[config.mk]
export PLATFORM = ihp-sg13g2
export DESIGN_NAME = uart_tx_param
export DESIGN_NICKNAME = d
export VERILOG_FILES = /design/src/rtl/uart_tx_param.sv
export SDC_FILE = /design/constraint.sdc
export NUM_CORES = 1
export LEC_CHECK = 0
export BUFFER_PORTS_ARGS = -buffer_cell sg13g2_buf_2
export CELL_PAD_IN_SITES_DETAIL_PLACEMENT = 1
export CELL_PAD_IN_SITES_GLOBAL_PLACEMENT = 1
export CORE_UTILIZATION = 30
export CTS_CLUSTER_DIAMETER = 200
export DETAILED_ROUTE_END_ITERATION = 16
export PLACE_DENSITY_LB_ADDON = 0.1
export SYNTH_ARGS = -nofsm -noshare
export SYNTH_HDL_FRONTEND = slang
export SYNTH_SLANG_ARGS = --single-unit
[constraint.sdc]
create_clock -name clk -period 1.7 [get_ports clk]
set_clock_uncertainty 0.05 [all_clocks]
set_input_delay 0.085 -clock clk [delete_from_list [all_inputs] [get_ports clk]]
set_output_delay 0.085 -clock clk [all_outputs]
set_load 0.01 [all_outputs]
[src/rtl/uart_tx_param.sv]
// Parametrised UART transmitter: valid/ready word input into a circular FIFO,
// serialised LSB first with optional parity and one or two stop bits.
module uart_tx_param #(
  parameter int DATA_BITS    = 8,
  parameter int CLKS_PER_BIT = 5208,
  parameter int PARITY       = 0,
  parameter int STOP_BITS    = 1,
  parameter int FIFO_DEPTH   = 4
) (
  input  logic                          clk,
  input  logic                          reset,
  input  logic [DATA_BITS-1:0]          in_data,
  input  logic                          in_valid,
  output logic                          in_ready,
  output logic                          Tx,
  output logic                          busy,
  output logic [$clog2(FIFO_DEPTH):0]   fifo_count
);

  localparam int AW     = $clog2(FIFO_DEPTH);
  localparam int CNT_W  = AW + 1;
  localparam int BAUD_W = (CLKS_PER_BIT > 1) ? $clog2(CLKS_PER_BIT) : 1;
  localparam int IDX_W  = $clog2(DATA_BITS);
  localparam logic [BAUD_W-1:0] BAUD_LAST = BAUD_W'(CLKS_PER_BIT - 1);
  localparam logic [IDX_W-1:0]  LAST_BIT  = IDX_W'(DATA_BITS - 1);
  localparam logic              LAST_STOP = 1'(STOP_BITS - 1);
  localparam logic [CNT_W-1:0]  DEPTH_CNT = CNT_W'(FIFO_DEPTH);

  typedef enum logic [2:0] {
    ST_IDLE,
    ST_START,
    ST_DATA,
    ST_PARITY,
    ST_STOP
  } state_t;

  logic [DATA_BITS-1:0] mem [FIFO_DEPTH];
  logic [AW-1:0]        wr_ptr;
  logic [AW-1:0]        rd_ptr;
  logic                 push;
  logic                 pop;
  logic                 load;
  logic                 tick;
  logic [DATA_BITS-1:0] head;
  logic                 head_par;

  state_t               state;
  state_t               state_d;
  logic [BAUD_W-1:0]    baud_cnt;
  logic [BAUD_W-1:0]    baud_d;
  logic [IDX_W-1:0]     bit_idx;
  logic [IDX_W-1:0]     bit_idx_d;
  logic                 stop_idx;
  logic                 stop_idx_d;
  logic [DATA_BITS-1:0] shift;
  logic [DATA_BITS-1:0] shift_d;
  logic                 par_bit;
  logic                 par_d;
  logic                 tx_d;

  // in_ready is decoded from the registered count only, so a full FIFO never
  // accepts a word even on the edge that pops.
  assign in_ready = (fifo_count < DEPTH_CNT);
  assign push     = in_valid && in_ready;
  assign head     = mem[rd_ptr];
  assign head_par = (PARITY == 2) ? ~^head : ^head;
  assign tick     = (baud_cnt == BAUD_LAST);
  assign busy     = (state != ST_IDLE);

  always_ff @(posedge clk) begin
    if (push) begin
      mem[wr_ptr] <= in_data;
    end
  end

  always_ff @(posedge clk or negedge reset) begin
    if (!reset) begin
      wr_ptr     <= '0;
      rd_ptr     <= '0;
      fifo_count <= '0;
    end else begin
      if (push) begin
        wr_ptr <= wr_ptr + AW'(1);
      end
      if (pop) begin
        rd_ptr <= rd_ptr + AW'(1);
      end
      case ({push, pop})
        2'b10:   fifo_count <= fifo_count + CNT_W'(1);
        2'b01:   fifo_count <= fifo_count - CNT_W'(1);
        default: fifo_count <= fifo_count;
      endcase
    end
  end

  always_ff @(posedge clk or negedge reset) begin
    if (!reset) begin
      state    <= ST_IDLE;
      baud_cnt <= '0;
      bit_idx  <= '0;
      stop_idx <= 1'b0;
      shift    <= '0;
      par_bit  <= 1'b0;
      Tx       <= 1'b1;
    end else begin
      state    <= state_d;
      baud_cnt <= baud_d;
      bit_idx  <= bit_idx_d;
      stop_idx <= stop_idx_d;
      shift    <= shift_d;
      par_bit  <= par_d;
      Tx       <= tx_d;
    end
  end

  // Tx is registered from the next state so it only moves on bit boundaries.
  always_comb begin
    state_d    = state;
    baud_d     = baud_cnt;
    bit_idx_d  = bit_idx;
    stop_idx_d = stop_idx;
    shift_d    = shift;
    par_d      = par_bit;
    load       = 1'b0;
    pop        = 1'b0;
    tx_d       = 1'b1;

    if (state != ST_IDLE) begin
      baud_d = tick ? '0 : baud_cnt + BAUD_W'(1);
    end

    case (state)
      ST_IDLE: begin
        if (fifo_count != '0) begin
          load = 1'b1;
        end
      end
      ST_START: begin
        if (tick) begin
          state_d   = ST_DATA;
          bit_idx_d = '0;
        end
      end
      ST_DATA: begin
        if (tick) begin
          if (bit_idx == LAST_BIT) begin
            state_d    = (PARITY != 0) ? ST_PARITY : ST_STOP;
            stop_idx_d = 1'b0;
          end else begin
            bit_idx_d = bit_idx + IDX_W'(1);
            shift_d   = shift >> 1;
          end
        end
      end
      ST_PARITY: begin
        if (tick) begin
          state_d    = ST_STOP;
          stop_idx_d = 1'b0;
        end
      end
      ST_STOP: begin
        if (tick) begin
          if (stop_idx == LAST_STOP) begin
            if (fifo_count != '0) begin
              load = 1'b1;
            end else begin
              state_d = ST_IDLE;
            end
          end else begin
            stop_idx_d = 1'b1;
          end
        end
      end
      default: state_d = ST_IDLE;
    endcase

    if (load) begin
      pop     = 1'b1;
      shift_d = head;
      par_d   = head_par;
      baud_d  = '0;
      state_d = ST_START;
    end

    case (state_d)
      ST_START:  tx_d = 1'b0;
      ST_DATA:   tx_d = shift_d[0];
      ST_PARITY: tx_d = par_d;
      default:   tx_d = 1'b1;
    endcase
  end

endmodule

# Word level (Yosys, flattened, before mapping)
# Memory sizes are Yosys's and may differ from the RTL's.
# Cells that the tools add are included.
totals:
  output_inout_bits: 6
  ram_bits: 32
  word_cells: 87
  reg_bits: 37
  n_memories: 1
classes:
  n_addsub: 6
  n_eq_ne: 18
  n_reduce_logical: 14
  n_lt_le_gt_ge: 1
  muxes: 36
memory_table:
  columns: ["memory", "depth", "word_bits", "rd", "rd_clocked_by_memory_dff", "write_ports", "line_no", "rtl"]
  rows:
  - ["mem", 4, 8, 1, 0, 1, "37", "logic [DATA_BITS-1:0] mem [FIFO_DEPTH];"]
ops:
  columns: ["op", "n"]
  rows:
  - ["$mux W13", 3]
  - ["$mux W3", 11]
  - ["$mux W8", 4]
  - ["$pmux W3 S5", 1]
  - ["$ne A2 B2 Y1 const B", 7]
  - ["$add A13 B1 Y13 const B", 1]
  - ["$eq A13 B13 Y1 const B", 1]
  - ["$eq A3 B2 Y1 const B", 4]
  - ["$mux W1", 12]
  - ["$pmux W3 S2", 2]
  - ["$reduce_bool A2 Y1", 5]
  - ["$reduce_bool A3 Y1", 3]
  - ["$reduce_xor A8 Y1", 1]
  - ["$add A3 B1 Y3 const B", 2]
  - ["$eq A3 B1 Y1 const B", 2]
  - ["$eq A3 B3 Y1 const B", 2]
  - ["$pmux W1 S3", 2]
  - ["$reduce_and A5 Y1", 1]
  - ["$add A2 B1 Y2 const B", 2]
  - ["$reduce_and A4 Y1", 1]
  - ["$logic_not A3 Y1", 1]
  - ["$lt A3 B3 Y1 const B", 1]
  - ["$reduce_and A3 Y1", 1]
  - ["$sub A3 B1 Y3 const B", 1]
  - ["other kinds (4)", 4]

# Logic depth before layout (Yosys ltp)
# Gate-level depths: netlist (run 1).
logic_depth:
  ltp_word: 8
  mapped_depth: 8

# Least setup slack after synthesis (run 1)
# Ideal clock, no wire load.
synth_timing:
  path_type: "flip-flop to flip-flop"
  from: "register baud_cnt[4]"
  to: "register fifo_count[1]"
  stages_incl_launch_ff: 8
  arrival_time_ns: 1.125
  path_slack_ns: 0.401
  setup_ns: 0.124
  cell_sequence: "dfrbpq_1 > nor2b_1 > nand4_1 > or2_1 > buf_4 > a21oi_2 > mux2_1 > xnor2_1"
synth_via:
  elab_chain_len: 6
  elab_cells_between_ends: 8
synth_lines:
  columns: ["item", "line_no", "rtl"]
  rows:
  - ["start: declaration", "49", "logic [BAUD_W-1:0] baud_cnt;"]
  - ["start signal: assignment", "107", "baud_cnt <= baud_d;"]
  - ["$eq A13 B13 Y1 (*)", "67", "assign tick = (baud_cnt == BAUD_LAST);"]
  - ["$mux W1 (*)", "162", "if (tick) begin"]
  - ["$pmux W1 S2 (*)", "132", "case (state)"]
  - ["$mux W1 (*)", "177", "if (load) begin"]
  - ["$eq A2 B1 Y1 or $eq A2 B2 Y1 (tied branches)", "88", "case ({push, pop})"]
  - ["$pmux W3 S2 or $reduce_bool A2 Y1 (tied branches)", null, null]
  - ["end signal: assignment", "89", "2'b10: fifo_count <= fifo_count + CNT_W'(1);"]
  - ["end signal: assignment", "90", "2'b01: fifo_count <= fifo_count - CNT_W'(1);"]
  - ["end signal: assignment", "91", "default: fifo_count <= fifo_count;"]
  - ["end: declaration", "17", "output logic [$clog2(FIFO_DEPTH):0] fifo_count"]
# Every way passes the cells marked *; elsewhere a longest branch is shown, timed or not.
# A chain may end at the register's enable or synchronous reset.

# Final worst setup path (run 1)
layout_timing:
  from: "register baud_cnt[4]"
  to: "register shift[6]"
layout_via:
  elab_chain_len: 5
  elab_cells_between_ends: 8
layout_lines:
  columns: ["item", "line_no", "rtl"]
  rows:
  - ["$eq A13 B13 Y1 (*)", "67", null]
  - ["$mux W1", "162", null]
  - ["$pmux W1 S2", "132", null]
  - ["$ne A2 B2 Y1 (no line) or $reduce_bool A2 Y1 (tied branches)", null, null]
  - ["$reduce_and A3 Y1 (no line)", null, null]
  - ["end signal: assignment", "110", "shift <= shift_d;"]
  - ["end: declaration", "55", "logic [DATA_BITS-1:0] shift;"]
# Marked as above.

==> results of run 1 <==
[area by class of cell]
cell class	instances	share of cell area
tie cells	32	0.0317
multi-input cells	189	0.329
inverters	8	0.00595
repair buffers	48	0.0669
clock buffers	17	0.102
clock inverters	12	0.00892
flip-flops and latches	68	0.455
[path summary, 6_finish.rpt]
check	start	cells after the start	slack, ns	endpoint
min in group asynchronous	reset	2	0.35	fifo_count[0]
worst max-delay path	baud_cnt[4]	8	0.24	shift[6]
max in group asynchronous	reset	4	0.76	bit_idx[2]
worst min register to register	par_bit	2	0.24	par_bit
worst max register to register	baud_cnt[4]	8	0.24	shift[6]
worst min-delay path	par_bit	2	0.24	par_bit
[power by group through the flow]
stage | combinational [uW] | sequential, uW | clock [uW]
after floorplan | 83.6 | 2290 | 0
after global placement | 131 | 2300 | 0
after detailed placement | 132 | 2300 | 0
after CTS | 147 | 2280 | 2060
after global routing | 161 | 2290 | 2120
final | 144 | 2280 | 2010
[worst max-delay path: cells and delay by family, from the launching register on]
family                 cells  cell delay (ns)
and+or+nand+nor            4             0.51
buffers and inverters      2             0.34
DFF                        1             0.22
AOI/OAI and AO/OA          2             0.22
[flip-flops by register name, summed over array words and instances (netlist names)]
name and cells:
par_bit 1, baud_cnt 13, wr_ptr 2, fifo_count 3, shift 8, bit_idx 3
mem 32, state 3, rd_ptr 2, Tx 1
[metal layers]
metal / wire, um / GRT usage / vias to the layer above
Metal1: - / - / 1189
Metal2: 5240 / 0.114 / 1025
Metal3: 4540 / 0.0782 / 15
Metal4: 80 / 0 / 2
Metal5: 0 / 0 / -
[synthesized netlist by cell type (all sizes together)]
master / instances
a21o: 4
a21oi: 5
a221oi: 1
a22oi: 6
and2: 4
and3: 2
buf: 6
dfrbpq: 68
inv: 8
mux2: 35
mux4: 8
nand2: 28
nand2b: 4
nand3: 16
nand3b: 2
nand4: 3
nor2: 17
nor2b: 4
nor3: 10
nor4: 2
o21ai: 15
or2: 3
tiehi: 1
xnor2: 14
xor2: 6
[timing repair]
action,4_1_cts,5_1_grt
gates resized for setup,0,0
hold endpoints to repair,38,0
setup buffers,0,0
hold buffers,10,0
[through the flow]
| stage | setup WS, ns | instances | utilization | hold WS, ns |
|---|---|---|---|---|
| after floorplan | 0.401 | 303 | - | 0.132 |
| after global placement | 0.288 | 335 | 0.334 | 0.229 |
| after detailed placement | 0.236 | 335 | 0.334 | 0.237 |
| after CTS | 0.234 | 374 | 0.385 | 0.245 |
| after global routing | 0.0903 | 374 | 0.385 | 0.266 |
| final | 0.243 | 374 | 0.385 | 0.239 |
[logic make-up (layout without fill, tap and decap cells)]
family / after synthesis / after routing / synth area share
compound gates: 31 / 31 / 0.0539
xor+xnor: 20 / 20 / 0.0493
buf+inv: 14 / 85 / 0.0246
flops: 68 / 68 / 0.565
mux: 43 / 43 / 0.160
other cells: 1 / 32 / 0.00123
simple gates: 95 / 95 / 0.146
==> summary.md, run 1 <==
| Metric | Value |
|---|---|
| Htree depth | `4` |
| Die Span X | `175 um` |
| Sequential share of the synthesized area | `0.565` |
| Top-area cell type share of the netlist area | `0.565` |
| P_sw | `682 uW` |
| DRT Pass-1 Iters | `4` |
| Port Buffer Count | `16` |
| CP endpoint kind | `register` |
| Residual DRC | `0` |
| First-pass GRT wire length | `16.2 mm` |
| Area of the multi-input gates | `0.00241 mm2` |
| Total core area | `0.0190 mm2` |
| Slowest cell on crit path | `dfrbpq_1` |
| Post-route minimum period | `1.46 ns` |
| PD cells | `605 mW/mm2` |
| Starting density of the core | `0.310` |
| Finished layout cell area | `0.00732 mm2` |
| Die H | `175 um` |
| Fmax | `0.686 GHz` |
| Gr usage total | `0.0470` |
| Placer Congestion | `0.461` |
| Fillcell total | `1,270` |
| Startpoint Class | `register` |
| Largest net degree at the start of global routing | `17` |
| Comb power frac | `0.032` |
| Crit path DAT | `1.58 ns` |
| WS Path Type | `register to register` |
| Fin crit share | `0.857` |
| Sw frac | `0.154` |
| Clock transition at path regs | `0.03 ns` |
| CP peak stage delay | `0.22 ns` |
| Crit-path cells | `nor2b_1 -> nand4_1 -> or2_1 -> a21oi_2 -> buf_1 -> buf_1 -> a22oi_1 -> nand2_1` |
| Worst VDD drop | `8.89 mV` |
| Yosys reg bits | `68` |
| Lkg Pwr | `0.750 uW` |
| DP Wirelength | `7.25 mm` |
| TritonCTS clock tree | `done` |
| Skew-Pair Late Insertion Delay | `0.29 ns` |
| Ports | `17` |
| Antenna Nets Post-Route | `0` |
| Failing checks | `max-fanout violations` |
| Fin Setup TNS | `0 ns` |
| Clock sink count | `68` |
| Hold Vio Cnt, Final | `0` |
| Commonest non-fill, non-tap cells in the layout | `68 x dfrbpq_1, 35 x mux2_1, 32 x tiehi, 27 x nand2_1, 20 x inv_1` |
| Sequential Area | `0.00333 mm2` |
| RSZ-0062 raised after global routing | `false` |
| Mapped Cells | `272` |
| Total global routing overflow | `0` |
| Max Cap Viol | `0` |
| Final wirelength | `9.86 mm` |
| Placement Cell Area | `0.00634 mm2` |
| Seq pwr share | `0.514` |
| Via Count | `2,231` |
| Final #Nets | `375` |
| Root Buffer Master | `buf_8` |
| Area leader, netlist | `dfrbpq_1` |
| Outcome | `complete, but fails checks` |
| Max-fanout violation count | `1` |
| Ant. Diodes | `0` |
| Max Root-Sink Buffers | `2` |
| Max-slew headroom | `0.869` |
| Antenna violations before repair | `0` |
| Proportion of layout cells with a drive suffix above 1 | `0.131` |
| Crit Path Max Fanout | `8` |
| Syn avg cell area | `21.7 um2` |
| Hold Crit Class | `register to register` |
| DRT iter0 DRCs | `69` |
| # Taps | `0` |
| YS warnings | `1` |
| Clock power share | `0.454` |
| DR WL/cell | `26.4 um` |
| TritonCTS Buffers | `17` |
| Most frequent CP cell | `buf_1` |
| # rows | `36` |
| Number of global-route vias before repair | `2,524` |
| Die Footprint | `0.0307 mm2` |
| WP data required | `1.82 ns` |
| Int Power | `3750 uW` |
| Area growth, synth to finish | `24.2%` |
| Final Max Tran Viols | `0` |
| Netlist cell types | `34` |
| Final setup vio count | `0` |
| Actual slew at the worst max-slew pin | `0.327 ns` |
| Ranking of synthesized cells by area | `dfrbpq_1 57%, mux2_1 11%, mux4_1 5.2%, xnor2_1 3.4%, nand2_1 3.3%` |
| Cell Area, Synth | `0.00589 mm2` |
| Tot Pwr | `4430 uW` |
| Vias/cell | `5.97` |
| Commonest non-fill, non-tap cell in the layout | `dfrbpq_1` |
No activity file was read; power rests on OpenSTA's default activity.
==> run 2, diff against run 1 <==
==> config.mk (replaced) <==
export PLATFORM = ihp-sg13g2
export DESIGN_NAME = uart_tx_param
export DESIGN_NICKNAME = d
export VERILOG_FILES = /design/src/rtl/uart_tx_param.sv
export SDC_FILE = /design/constraint.sdc
export NUM_CORES = 1
export LEC_CHECK = 0
export BUFFER_PORTS_ARGS = -buffer_cell sg13g2_buf_2
export CORE_ASPECT_RATIO = 1.2
export CORE_UTILIZATION = 30
export CTS_CLUSTER_DIAMETER = 200
export DETAILED_ROUTE_END_ITERATION = 16
export SYNTH_ARGS = -nofsm -noshare
export SYNTH_HDL_FRONTEND = slang
export SYNTH_SLANG_ARGS = --single-unit
==> run 2 against run 1 <==
Net effect:
- the flow still finishes with violations (max-fanout violations)
- die area up 0.13%
- utilization down 0.73 points
- worst setup slack got worse by 0.058 ns
- fmax down 3.8%
- routed wire length is 8.8% lower
- register-to-register slack worse by 0.06 ns
- critical path type unchanged
- critical endpoint is now shift[0]
- largest power group unchanged
==> summary.md, run 2 (synthesis gave the netlist of run 1 again) <==
| Metric | Value |
|---|---|
| Postcts setup bufs | `0` |
| TritonCTS Buffers | `17` |
| WS Path Type | `register to register` |
| RSZ-0062 raised after global routing | `false` |
| CP peak stage delay | `0.22 ns` |
| Crit path DAT | `1.64 ns` |
| Max-slew headroom | `0.868` |
| Max FFs per register | `32` |
| Antenna Nets Post-Route | `0` |
| Actual slew at the worst max-slew pin | `0.331 ns` |
| Die H | `189 um` |
| Clock sink count | `68` |
| DRT iter0 DRCs | `113` |
| PostCTS Resize Cnt | `0` |
| Ports | `17` |
| Final wirelength | `9.00 mm` |
| Proportion of layout cells with a drive suffix above 1 | `0.142` |
| Int Power | `3750 uW` |
| Outcome | `complete, but fails checks` |
| Gr usage total | `0.0432` |
| Residual DRC | `0` |
| Starting density of the core | `0.306` |
| Final #Nets | `368` |
| Startpoint Class | `register` |
| Final setup vio count | `0` |
| Port Buffer Count | `16` |
| Placer Congestion | `0.466` |
| # Taps | `0` |
| Largest Register | `mem` |
| Crit Path Max Fanout | `8` |
| Fmax | `0.660 GHz` |
| Max Cap Viol | `0` |
| Clock transition at path regs | `0.03 ns` |
| Fillcell total | `1,161` |
| Die Footprint | `0.0307 mm2` |
| Number of global-route vias before repair | `2,378` |
| Slowest cell on crit path | `a21oi_2` |
| Comb power frac | `0.032` |
| WP data required | `1.83 ns` |
| Largest registers | `mem (32), baud_cnt (13), shift (8)` |
| Hold Crit Class | `register to register` |
| PD cells | `609 mW/mm2` |
| Seq pwr share | `0.515` |
| Total global routing overflow | `0` |
| Largest net degree at the start of global routing | `17` |
| Max Root-Sink Buffers | `2` |
| Area growth, synth to finish | `23.3%` |
| Via Count | `2,205` |
| P_sw | `674 uW` |
| Die Span X | `163 um` |
| # rows | `40` |
| Worst VDD drop | `4.90 mV` |
| Commonest non-fill, non-tap cell in the layout | `dfrbpq_1` |
| DP Wirelength | `6.42 mm` |
| Hold Vio Cnt, Final | `0` |
| TritonCTS clock tree | `done` |
| Post-CTS Hold Fix Bufs | `10` |
| First-pass GRT wire length | `14.8 mm` |
| Final core utilization | `0.378` |
| Failing checks | `max-fanout violations` |
| Vias/cell | `6.01` |
| Fin Setup TNS | `0 ns` |
| Final Max Tran Viols | `0` |
| DR WL/cell | `24.5 um` |
| Lkg Pwr | `0.799 uW` |
| Commonest non-fill, non-tap cells in the layout | `68 x dfrbpq_1, 35 x mux2_1, 32 x tiehi, 27 x nand2_1, 22 x buf_2` |
| Skew-Pair Late Insertion Delay | `0.29 ns` |
| Sw frac | `0.152` |
| Total core area | `0.0192 mm2` |
| Max-fanout violation count | `1` |
| Root Buffer Master | `buf_8` |
| DRT Pass-1 Iters | `4` |
| Crit-path cells | `nor4_1 -> nand2_1 -> or2_1 -> a21oi_2 -> buf_2 -> mux2_1` |
| Ant. Diodes | `0` |
| Htree depth | `4` |
| Fin crit share | `0.891` |
| CP endpoint kind | `register` |
| Antenna violations before repair | `0` |
| Clock power share | `0.453` |
| Post-route minimum period | `1.52 ns` |
run 2: critical path, delay by kind of cell (launching register included):
kind / cells / cell delay [ns]
buffers and inverters: 1 / 0.19
DFF: 1 / 0.21
muxes: 1 / 0.18
AOI/OAI and AO/OA: 1 / 0.22
and+or+nand+nor: 3 / 0.55
run 2: final cells by class:
| type | count | area, um2 | share of cell area |
|---|---|---|---|
| Sequential cell | 68 | 3330 | 0.459 |
| Multi-Input combinational cell | 189 | 2410 | 0.331 |
| Clock buffer | 17 | 749 | 0.103 |
| Timing Repair Buffer | 41 | 435 | 0.0599 |
| Tie cell | 32 | 232 | 0.0320 |
| Clock inverter | 12 | 65.3 | 0.00899 |
| Inverter | 8 | 43.5 | 0.00599 |
run 2: layer usage:
layer   wire length [um]  share of wire  GRT usage
Metal2              5210           0.58      0.110
Metal3              3700           0.41     0.0667
Metal4                80         0.0089          0
Metal5                 0              0          0
run 2: metrics by stage:
step / hold WS, ns / power (uW) / cells / worst slack (ns) / cell area [um2]
finish: 0.232 / 4420 / 367 / 0.185 / 7260
global route: 0.257 / 4550 / 367 / 0.0999 / 7260
CTS: 0.236 / 4460 / 367 / 0.189 / 7260
detailed placement: 0.228 / 2420 / 328 / 0.197 / 6290
global placement: 0.223 / 2420 / 328 / 0.234 / 6290
floorplan: 0.132 / 2370 / 303 / 0.401 / 6120
run 2: worst paths after layout:
| check | start | end | slack (ns) | cells after the start |
|---|---|---|---|---|
| worst max-delay path | baud_cnt[8] | shift[0] | 0.18 | 6 |
| worst min-delay path | par_bit | par_bit | 0.23 | 2 |
| worst max register to register | baud_cnt[8] | shift[0] | 0.18 | 6 |
| worst min register to register | par_bit | par_bit | 0.23 | 2 |
| max in group asynchronous | reset | wr_ptr[1] | 0.79 | 4 |
| min in group asynchronous | reset | baud_cnt[3] | 0.34 | 2 |
run 2: power groups by stage:
| stage | sequential [uW] | combinational (uW) | clock (uW) |
|---|---|---|---|
| 3_5_place_dp | 2300 | 128 | 0 |
| 3_3_place_gp | 2290 | 126 | 0 |
| 5_1_grt | 2280 | 159 | 2110 |
| 4_1_cts | 2280 | 144 | 2040 |
| 2_1_floorplan | 2290 | 83.6 | 0 |
| 6_report | 2280 | 143 | 2000 |
==> run 3, diff against run 2 <==
--- a/config.mk
+++ b/config.mk
@@ -10,6 +10,7 @@
 export CORE_UTILIZATION = 30
 export CTS_CLUSTER_DIAMETER = 200
 export DETAILED_ROUTE_END_ITERATION = 16
+export PLACE_DENSITY = 0.47
 export SYNTH_ARGS = -nofsm -noshare
 export SYNTH_HDL_FRONTEND = slang
 export SYNTH_SLANG_ARGS = --single-unit
==> run 3 against run 2 <==
Net effect:
- the flow still finishes with violations (max-fanout violations)
- largest power group unchanged
- first-iteration DRC count fell by 45%
- cell area grew 0.30%
- routed wire length increased by 4.4%
- die area unchanged
==> summary.md, run 3 (synthesis gave the netlist of run 1 again) <==
| Metric | Value |
|---|---|
| Largest Register | `mem` |
| Htree depth | `4` |
| PD cells | `606 mW/mm2` |
| Max Root-Sink Buffers | `2` |
| Die H | `189 um` |
| TritonCTS clock tree | `done` |
| Fillcell total | `1,197` |
| Skew-Pair Late Insertion Delay | `0.29 ns` |
| Vias/cell | `5.98` |
| Gr usage total | `0.0453` |
| Lkg Pwr | `0.790 uW` |
| Non-filler cells, final | `370` |
| Antenna Nets Post-Route | `0` |
| Max-fanout violation count | `1` |
| Total core area | `0.0192 mm2` |
| Hold Crit Class | `register to register` |
| Tot Pwr | `4420 uW` |
| Max FFs per register | `32` |
| Number of global-route vias before repair | `2,422` |
| # placed instances | `331` |
| Hold Vio Cnt, Final | `0` |
| R2R Setup Slk | `0.27 ns` |
| Largest net degree at the start of global routing | `17` |
| # Taps | `0` |
| Crit Path Max Fanout | `8` |
| Largest registers | `mem (32), baud_cnt (13), shift (8)` |
| Final #Nets | `371` |
| Max-slew headroom | `0.877` |
| Final Worst Setup Slack | `0.268 ns` |
| Fin crit share | `0.842` |
| Residual DRC | `0` |
| Final core utilization | `0.379` |
| Postcts setup bufs | `0` |
| Failing checks | `max-fanout violations` |
| Area growth, synth to finish | `23.7%` |
| Proportion of layout cells with a drive suffix above 1 | `0.127` |
| Pre-CTS setup slack | `0.279 ns` |
| Startpoint Class | `register` |
| Post-route minimum period | `1.43 ns` |
| Die Footprint | `0.0307 mm2` |
| Final wirelength | `9.39 mm` |
| Clock sink count | `68` |
| FF-to-FF path depth | `7` |
| Final setup vio count | `0` |
| WS Path Type | `register to register` |
| Die Span X | `163 um` |
| Port Buffer Count | `16` |
| # rows | `40` |
| Ports | `17` |
| Outcome | `complete, but fails checks` |
| Antenna violations before repair | `0` |
| TritonCTS Buffers | `17` |
| Ant. Diodes | `0` |
| Actual slew at the worst max-slew pin | `0.309 ns` |
| Crit path DAT | `1.56 ns` |
| DRT iter0 DRCs | `62` |
| RSZ-0062 raised after global routing | `false` |
| Fmax | `0.698 GHz` |
| Max Cap Viol | `0` |
| Worst VDD drop | `10.2 mV` |
| PostCTS Resize Cnt | `0` |
| WP data required | `1.83 ns` |
| Root Buffer Master | `buf_8` |
| Final Max Tran Viols | `0` |
| Via Count | `2,211` |
| Fin Setup TNS | `0 ns` |
| DRT Pass-1 Iters | `4` |
| Commonest non-fill, non-tap cells in the layout | `68 x dfrbpq_1, 35 x mux2_1, 32 x tiehi, 27 x nand2_1, 20 x inv_1` |
| Commonest non-fill, non-tap cell in the layout | `dfrbpq_1` |
| First-pass GRT wire length | `15.6 mm` |
| CP endpoint kind | `register` |
| Worst hold stages | `2` |
| Starting density of the core | `0.306` |
| DP Wirelength | `6.78 mm` |
| DR WL/cell | `25.4 um` |
| Clock transition at path regs | `0.03 ns` |
| Placer Congestion | `0.454` |
| Total global routing overflow | `0` |
-- run 3: cell types whose count changed in the layout (fill, tap and decap cells not counted), sizes merged --
cell | before | now
buf | 48 | 51
-- run 3: per-stage QoR --
stage                     hold slack, ns  cell area, um2
after floorplan                    0.132            6120
after global placement             0.230            6310
after detailed placement           0.232            6310
after CTS                          0.240            7290
after global routing               0.263            7290
final                              0.238            7290
-- run 3: where the power goes --
| group | internal, uW | switching [uW] |
|---|---|---|
| registers | 2240 | 38.0 |
| clock network | 1430 | 570 |
| logic | 81.5 | 61.0 |
-- run 3: repair_timing --
item	in CTS	in global routing
hold buffers	10	0
endpoints found under the hold margin	36	0
setup endpoints to repair	0	0
-- run 3: area by class of cell --
| cell class | count | area [um2] | area share |
|---|---|---|---|
| Clock buffer | 17 | 749 | 0.103 |
| Clock inverter | 12 | 65.3 | 0.00896 |
| Inverter | 8 | 43.5 | 0.00598 |
| Multi-Input combinational cell | 189 | 2410 | 0.330 |
| Sequential cell | 68 | 3330 | 0.457 |
| Tie cell | 32 | 232 | 0.0319 |
| Timing Repair Buffer | 44 | 457 | 0.0627 |
-- run 3: metal layers --
| layer | track usage | vias up | wire (um) |
|---|---|---|---|
| Metal1 | - | 1180 | - |
| Metal2 | 0.110 | 1011 | 5100 |
| Metal3 | 0.0746 | 20 | 4180 |
| Metal4 | 0 | 0 | 101 |
| Metal5 | 0 | - | 0 |
-- run 3: final timing paths --
check	startpoint	to
setup / recovery	baud_cnt[0]	baud_cnt[0]
hold / removal	par_bit	par_bit
setup reg to reg	baud_cnt[0]	baud_cnt[0]
hold reg to reg	par_bit	par_bit
max in group asynchronous	reset	shift[3]
min in group asynchronous	reset	fifo_count[2]
-- run 3: critical path, stage by stage, from the launching register on --
cell and delay (ns):
dfrbpq_1 0.22, and3_2 0.20, nand2_1 0.13, or2_1 0.21
a21oi_2 0.14, buf_1 0.20, nor3_2 0.07, a21o_1 0.10
